File: config.mk
export PLATFORM = asap7
export DESIGN_NAME = mult_product_accumulator
export DESIGN_NICKNAME = d
export VERILOG_FILES = /design/src/rtl/mult_product_accumulator.sv
export SDC_FILE = /design/constraint.sdc
export NUM_CORES = 1
export LEC_CHECK = 0
export ABC_AREA = 1
export BUFFER_PORTS_ARGS = -buffer_cell BUFx3_ASAP7_75t_R
export CORE_MARGIN = 1
export CORE_UTILIZATION = 55
export CORNER = WC
export DETAILED_ROUTE_END_ITERATION = 8
export PLACE_DENSITY_LB_ADDON = 0.25
export SLEW_MARGIN = 20
export SYNTH_ARGS = -nofsm -noshare
export SYNTH_HDL_FRONTEND = slang
export SYNTH_SLANG_ARGS = --single-unit
File: constraint.sdc
# times in ps, capacitances in fF
create_clock -name clk -period 665 [get_ports clk]
set_clock_uncertainty 15 [all_clocks]
set_input_delay 133 -clock clk [delete_from_list [all_inputs] [get_ports clk]]
set_output_delay 133 -clock clk [all_outputs]
set_load 2 [all_outputs]
File: src/rtl/mult_product_accumulator.sv
// mult_product_accumulator
// Sums groups of LEN consecutive products from pipelined_multiplier. Each
// group total is saturated at 2^ACC_W-1. A finished group goes into a
// one-entry output register that the consumer reads with a valid/ready
// handshake. The input stream is never stalled. If the output register is
// still occupied when a group finishes, that new group is discarded and the
// sticky drop_err flag is set.
//
// Ports:
//   clk, reset             rising-edge clock; synchronous active-high reset
//   in_valid, in_product   product stream from the multiplier
//   flush                  close the current partial group
//   out_ready              consumer accepts the output register
//   out_valid              out_sum/out_count/out_sat are valid
//   out_sum                saturated group sum
//   out_count              number of products in the emitted group
//   out_sat                the emitted group saturated
//   busy                   a partial group is in progress (registered)
//   drop_err               sticky: a completed group was discarded
module mult_product_accumulator #(
  parameter int unsigned PROD_W = 8,
  parameter int unsigned ACC_W  = 12,
  parameter int unsigned LEN    = 4,
  parameter int unsigned CNT_W  = 3
) (
  input  logic              clk,
  input  logic              reset,
  input  logic              in_valid,
  input  logic [PROD_W-1:0] in_product,
  input  logic              flush,
  input  logic              out_ready,
  output logic              out_valid,
  output logic [ACC_W-1:0]  out_sum,
  output logic [CNT_W-1:0]  out_count,
  output logic              out_sat,
  output logic              busy,
  output logic              drop_err
);

  localparam int unsigned      SUM_W   = ACC_W + 1;
  localparam logic [ACC_W-1:0] ACC_MAX = '1;
  localparam logic [CNT_W-1:0] LAST    = CNT_W'(LEN - 1);

  typedef enum logic {EMPTY, FULL} ostate_t;

  ostate_t          state, state_nxt;
  logic [ACC_W-1:0] acc;
  logic [CNT_W-1:0] count;
  logic             grp_sat;

  logic [SUM_W-1:0] sum_ext;
  logic [ACC_W-1:0] acc_upd;
  logic [CNT_W-1:0] cnt_upd;
  logic [CNT_W-1:0] cnt_nxt;
  logic             sat_upd;
  logic             close;
  logic             load;
  logic             drop;

  // Post-update view of the group, including this cycle's product if it is valid.
  // The sum is one bit wider than the accumulator so that overflow is visible in the top bit.
  always_comb begin
    sum_ext = SUM_W'(acc) + SUM_W'(in_product);
    acc_upd = acc;
    sat_upd = grp_sat;
    cnt_upd = count;
    if (in_valid) begin
      acc_upd = sum_ext[ACC_W] ? ACC_MAX : sum_ext[ACC_W-1:0];
      sat_upd = grp_sat | sum_ext[ACC_W];
      cnt_upd = count + CNT_W'(1);
    end
    close   = (in_valid && (count == LAST)) || (flush && (cnt_upd != '0));
    cnt_nxt = close ? '0 : cnt_upd;
  end

  // Output register control. A close while FULL is accepted only if the
  // current contents are being popped in the same cycle; otherwise the new group is dropped.
  always_comb begin
    state_nxt = state;
    load      = 1'b0;
    drop      = 1'b0;
    case (state)
      EMPTY: begin
        if (close) begin
          load      = 1'b1;
          state_nxt = FULL;
        end
      end
      FULL: begin
        if (close) begin
          if (out_ready) load = 1'b1;
          else           drop = 1'b1;
        end else if (out_ready) begin
          state_nxt = EMPTY;
        end
      end
      default: state_nxt = EMPTY;
    endcase
  end

  always_ff @(posedge clk) begin
    if (reset) begin
      state     <= EMPTY;
      acc       <= '0;
      count     <= '0;
      grp_sat   <= 1'b0;
      out_sum   <= '0;
      out_count <= '0;
      out_sat   <= 1'b0;
      busy      <= 1'b0;
      drop_err  <= 1'b0;
    end else begin
      state   <= state_nxt;
      acc     <= close ? '0 : acc_upd;
      grp_sat <= close ? 1'b0 : sat_upd;
      count   <= cnt_nxt;
      busy    <= (cnt_nxt != '0);
      if (load) begin
        out_sum   <= acc_upd;
        out_count <= cnt_upd;
        out_sat   <= sat_upd;
      end
      if (drop) drop_err <= 1'b1;
    end
  end

  // out_valid is decoded directly from the state flop.
  assign out_valid = (state == FULL);

endmodule

==> impl_metrics.tcl, run 1 <==
set metrics [dict create \
    grt_overflow_total 0 \
    area_delta_synth_final_pct 12.7 \
    cts_resized 0 \
    place.gp.congestion 0.542 \
    ys_ff_latch 35 \
    vias_per_cell 5.80 \
    synth_seq_area_share_pct 31.4 \
    cts_root_buf "BUFx2" \
    drc 0 \
    internal_power_mw 0.0855 \
    p_leak_nw 429 \
    path_delay_family "compound AO/OA/AOI/OAI gates" \
    wl_m2_um 200 \
    cp_slowest_stage_delay_ps 94 \
    synth_top_cell_by_area "DFFHQNx1" \
    power.share.sequential_pct 44.4 \
    crit_path_top_delay_cell "DFFHQNx1" \
    wl_per_cell_um 1.39 \
    slew_headroom_pct 46.1 \
    required_ps 703 \
    max-vdd-ir-drop_mv 0.965 \
    row_count 28 \
    post-cts-setup-buffer-count 0 \
    vias 2011 \
    syn_inst 258 \
    die_width_um 9.69 \
    routed_wl_um 483 \
    cp-end-kind "flop" \
    first_global_vias 1973 \
    synth_top_cell_area_share_pct 31.4 \
    numCtsBuffers 5 \
    yosys-top-cells-count "INVx1 (47), DFFHQNx1 (35), OAI21x1 (31), AOI21x1 (30), NOR2x1 (29)" \
    period_share_pct 79.1 \
    ys.flop_type "DFFHQNx1" \
    n_antenna_cell 0 \
    rsz0062_at_grt "false" \
    cap_violations 0 \
    pin_count 32 \
    tns_ps 0 \
    track_usage_pct 6.78 \
    core_um2 57.6 \
    yosys_warnings 1 \
    syn_nets 272 \
    fin_crit_ps 526 \
    dpl.hpwl_um 403 \
    clockBufferDepth 2 \
    io_buffers 31 \
    crit_chain "INVx1 > NAND2x1 > FAx1 > INVx1 > AOI21x1 > OAI21x1 > OAI21x1 > NAND2x1 > NOR2x1 > OAI21x1 > AOI21x1" \
    worstSetupStartpointType "flop" \
    design.final.nets 305 \
    clock-sinks 35 \
    synth.distinct_cells 30 \
    synth_most_common_cell "INVx1" \
    avgSynthCellArea_um2 0.126 \
    crit_type "flop to flop" \
    die_area_um2 93.9 \
    layout-drive-gt1-share_pct 29.2 \
    grt_pass1_wl_um 844 \
    grt_max_degree 21 \
    die_h_um 9.69 \
    route.m4.wl_um 30 \
    worstPathMaxFanout 3 \
    drv_slew 0 \
    hold_buffers 0 \
    firstDrtPassIters 3 \
    power_switching_mw 0.0441 \
    htreeDepth 2 \
    worstHoldPathType "primary input to flop" \
    ant_nets 0 \
    cp_num_buf_inv 2 \
    async_flop_share_pct 0 \
    drtIter0Drc 22 \
    clk_pin_slew_ps 48 \
    wl_m3_um 235 \
    clk_latency_ps 76 \
    arrival_ps 564 \
    pwr-share-clk_pct 21.7 \
    cts_tree "done" \
    setup_viol 0 \
    combinationalPowerShare_pct 33.9 \
    whs_ps 61.5 \
    start_util_pct 56.5 \
    status "finished clean" \
    path_common_cell "OAI21x1" \
    power_density_mw_per_mm2 3540 \
    hold_violations 0 \
    power_switching_share_pct 33.9 \
    yosys-top-cells-area "DFFHQNx1 (31%), OAI21x1 (11%), AOI21x1 (11%)" \
    clock.fmax_mhz 1900 \
    worst_slew_pin_slew_ps 173 \
    synth_area_um2 32.5 \
]
-- cell usage in the layout, fill, tap and decap left out, drive strengths merged, types with 2 or more instances in the layout --
master,netlist,routed
OAI21,31,31
XNOR2,2,2
AND2,8,8
BUF,7,40
NAND2,24,24
AO21,5,5
AOI21,30,30
DFFHQN,35,35
NAND3,3,3
XOR2,8,8
OA21,5,5
INV,50,50
NOR2,42,42
NOR3,2,2
-- per-stage QoR --
stage	cells	area (µm²)	setup slack, ps	total power, mW	util [%]
floorplan	258	32.5	153	0.0967	-
global route	347	36.7	115	0.134	63.7
finish	347	36.7	139	0.130	63.7
global placement	340	36.0	94.7	0.104	62.5
detailed placement	340	36.0	86.1	0.104	62.5
CTS	347	36.7	139	0.131	63.7
-- metal layers --
metal / global-route usage [%] / vias up / share of wire (%)
M7: 0 / - / 0
M6: 0 / 0 / 0
M5: 2.68 / 0 / 3.3
M4: 2.36 / 20 / 6.2
M3: 13.3 / 69 / 49
M2: 14.7 / 1062 / 41
M1: - / 860 / -
-- power by group through the flow --
| stage | combinational (mW) | clock, mW | sequential [mW] |
|---|---|---|---|
| 2_1_floorplan | 0.0371 | 0 | 0.0595 |
| 3_3_place_gp | 0.0438 | 0 | 0.0598 |
| 3_5_place_dp | 0.0442 | 0 | 0.0599 |
| 4_1_cts | 0.0444 | 0.0284 | 0.0578 |
| 5_1_grt | 0.0464 | 0.0301 | 0.0579 |
| 6_report | 0.0441 | 0.0282 | 0.0577 |
-- layout make-up --
type                    instances  area (µm²)
clock buffers                   7       0.685
fillers                       326        20.9
inverters                      50        2.38
multi-input cells             166        18.9
flip-flops and latches         35        10.2
well taps                      56        1.63
repair buffers                 33        2.87
-- cell families (layout without fill, tap and decap cells) --
family,after synthesis,in the layout,synth area share (%)
AO/OA/AOI/OAI,73,73,25.7
flip-flops,35,35,31.4
XOR/XNOR,10,10,4.93
AND/OR/NAND/NOR,82,82,26.9
adder cells (fa/ha/maj),1,1,0.627
buffers and inverters,57,90,10.5
-- flip-flops by register name, indices dropped and copies added, names as in the netlist --
| signal | count |
|---|---|
| drop_err | 1 |
| busy | 1 |
| out_valid | 1 |
| count | 3 |
| acc | 12 |
| out_count | 3 |
| out_sat | 1 |
| out_sum | 12 |
| grp_sat | 1 |
-- path summary, 6_finish.rpt --
kind	slack [ps]	end	cells after the start	from
max reg2reg	139	out_sum[5]	11	acc[0]
min	62	count[2]	2	reset
min reg2reg	83	grp_sat	2	grp_sat
max	139	out_sum[5]	11	acc[0]
Power figures use the tool's default switching activity.
==> run 2: changes to the inputs <==
- ABC_AREA: 1 -> 0
- CORE_UTILIZATION: 55 -> 52
- clock period: 665 -> 430 ps (I/O delays scaled with it)
==> run 2 against run 1 <==
Net effect:
- the run now ends with negative setup slack unresolved
- sequential share of layout area is 0.53 points lower
- setup slack got worse by 180 ps
- non-clock buffer count rose by 49
- area after synthesis shrank 10%
- sequential power up 52%
- critical path depth shrank 2
- final cell count grew 4.0%
- via count rose by 7.5%
- largest cell class unchanged
- power increased by 52%
- largest power group unchanged
==> impl_metrics.tcl, run 2 <==
set metrics [dict create \
    track_usage_pct 7.55 \
    rsz0062_at_grt "true" \
    n_antenna_cell 0 \
    power_density_mw_per_mm2 5300 \
    setup_viol 26 \
    p_leak_nw 486 \
    syn_inst 229 \
    routed_wl_um 528 \
    crit_type "flop to flop" \
    htreeDepth 2 \
    worstHoldPathType "primary input to flop" \
    syn_nets 243 \
    clk_latency_ps 77 \
    arrival_ps 517 \
    grt_overflow_total 0 \
    core_um2 54.3 \
    clk_pin_slew_ps 51 \
    ant_nets 0 \
    die_area_um2 90.0 \
    yosys-top-cells-area "DFFHQNx1 (35%), INVx1 (6.2%), OA21x2 (6.0%)" \
    numCtsBuffers 5 \
    dpl_cell_area_um2 35.9 \
    io_buffers 31 \
    start_util_pct 53.6 \
    ys_ff_latch 35 \
    dpl.hpwl_um 404 \
    dp.cells 345 \
    layout-drive-gt1-share_pct 53.1 \
    yosys_warnings 1 \
    mostFrequentLayoutCells "BUFx2 (45), BUFx3 (42), INVx1 (40)" \
    synth_area_um2 29.1 \
    worst_slew_pin_slew_ps 111 \
    tns_ps -751 \
    drtIter0Drc 13 \
    cts_tree "done" \
    drv_slew 0 \
    clock-sinks 35 \
    synth_most_common_cell "INVx1" \
    wl_m3_um 252 \
    status "complete, but fails checks" \
    vias 2161 \
    fin_crit_ps 476 \
    mostFrequentLayoutCell "BUFx2" \
    die_h_um 9.49 \
    first_global_vias 2047 \
    fin_ws_ps -45.9 \
    clock.fmax_mhz 2100 \
    row_count 27 \
    synth_top_cell_area_share_pct 35.0 \
    r2r_slack_ps -46 \
    max-vdd-ir-drop_mv 1.32 \
    fillCellCount 308 \
    route.m4.wl_um 44 \
    async_flop_share_pct 0 \
    stdcell_count 361 \
    synth_seq_area_share_pct 35.0 \
    grt_max_degree 14 \
    clockBufferDepth 2 \
    slew_headroom_pct 65.3 \
    synth.distinct_cells 35 \
    reg_top3 "acc (12), out_sum (12)" \
    hold_violations 0 \
    grt_pass1_wl_um 868 \
    synth_top_cell_by_area "DFFHQNx1" \
    vias_per_cell 5.99 \
    period_share_pct 111 \
    place.gp.congestion 0.535 \
    worstSetupStartpointType "flop" \
    wl_m2_um 211 \
    stdcell_area_um2 37.4 \
    ys.flop_type "DFFHQNx1" \
    pin_count 32 \
    cts_root_buf "BUFx2" \
    worstPathMaxFanout 4 \
    die_width_um 9.49 \
    design.final.nets 320 \
    avgSynthCellArea_um2 0.127 \
    firstDrtPassIters 4 \
    top_layer "M5" \
    area_delta_synth_final_pct 28.3 \
    cp-end-kind "flop" \
    yosys-top-cells-count "INVx1 (41), DFFHQNx1 (35), OA21x2 (17), AND2x2 (13), BUFx2 (12)" \
    cap_violations 0 \
    wl_per_cell_um 1.46 \
    drc 0 \
    whs_ps 15.2 \
    violations "negative setup slack" \
    required_ps 471 \
]
## run 2: changes by cell type in the layout (fill, tap and decap cells not counted), sizes merged, moves of 6 or more
cell	previous run	this run
MAJ	0	6
OA21	5	18
OAI21	31	3
OA211	0	9
BUF	40	90
NAND2	24	11
NOR2	42	9
AOI21	30	5
INV	50	42
OR3	0	8
XNOR2	2	10
## run 2: timing repair
action	CTS	global route
gates cloned	0	1
hold buffers	0	0
pin swaps	11	12
resized for setup	3	4
setup buffers	3	4
setup endpoints to repair	26	27
## run 2: layer usage
metal  vias to the layer above  GRT usage (%)
M1                         910              -
M2                        1135           16.2
M3                          94           15.2
M4                          22           2.43
M5                           0           2.78
M6                           0              0
M7                           -              0
## run 2: worst max-delay path: stages, from the launching register on
cell and delay [ps]:
DFFHQNx1 90, OR2x2 45, FAx1 45, MAJx2 52, OAI21x1 16, AO21x2 39, AOI211x1 39, BUFx2 42
AO211x2 34, AO32x1 35
## run 2: cell families (layout without fill, tap and decap cells)
logic type / Yosys count / after routing / share of synthesized area [%]
adders and majority gates: 7 / 7 / 3.40
and+or+nand+nor: 55 / 55 / 17.1
xor gates and xnor gates: 15 / 15 / 8.35
AOI/OAI and AO/OA: 62 / 63 / 26.3
DFF: 35 / 35 / 35.0
buffers and inverters: 55 / 132 / 9.85
## run 2: worst paths after layout
| kind | end | startpoint | cells past startpoint |
|---|---|---|---|
| max | out_sum[6] | acc[0] | 9 |
| min | count[1] | flush | 3 |
| max reg2reg | out_sum[6] | acc[0] | 9 |
| min reg2reg | out_count[1] | out_count[1] | 1 |
## run 2: area by class of cell
cell class | instances | area [µm²] | area share (%)
multi-input combinational | 140 | 16.3 | 43.5
sequential | 35 | 10.2 | 27.3
timing repair buffer | 82 | 6.74 | 18.0
inverter | 42 | 1.90 | 5.07
tap | 54 | 1.57 | 4.21
clock buffer | 8 | 0.714 | 1.91
## run 2: report_power, final
part	switching (mW)	internal, mW
registers	0.00397	0.0837
logic	0.0282	0.0366
clock network	0.0247	0.0204
## run 2: stage by stage
stage                     power, mW  setup slack (ps)  utilization, %
after floorplan               0.135             -94.9               -
after global placement        0.153             -75.9            66.1
after detailed placement      0.153             -79.3            66.1
after CTS                     0.197             -48.1            67.9
after global routing          0.204             -60.3            68.8
final                         0.198             -45.9            68.8
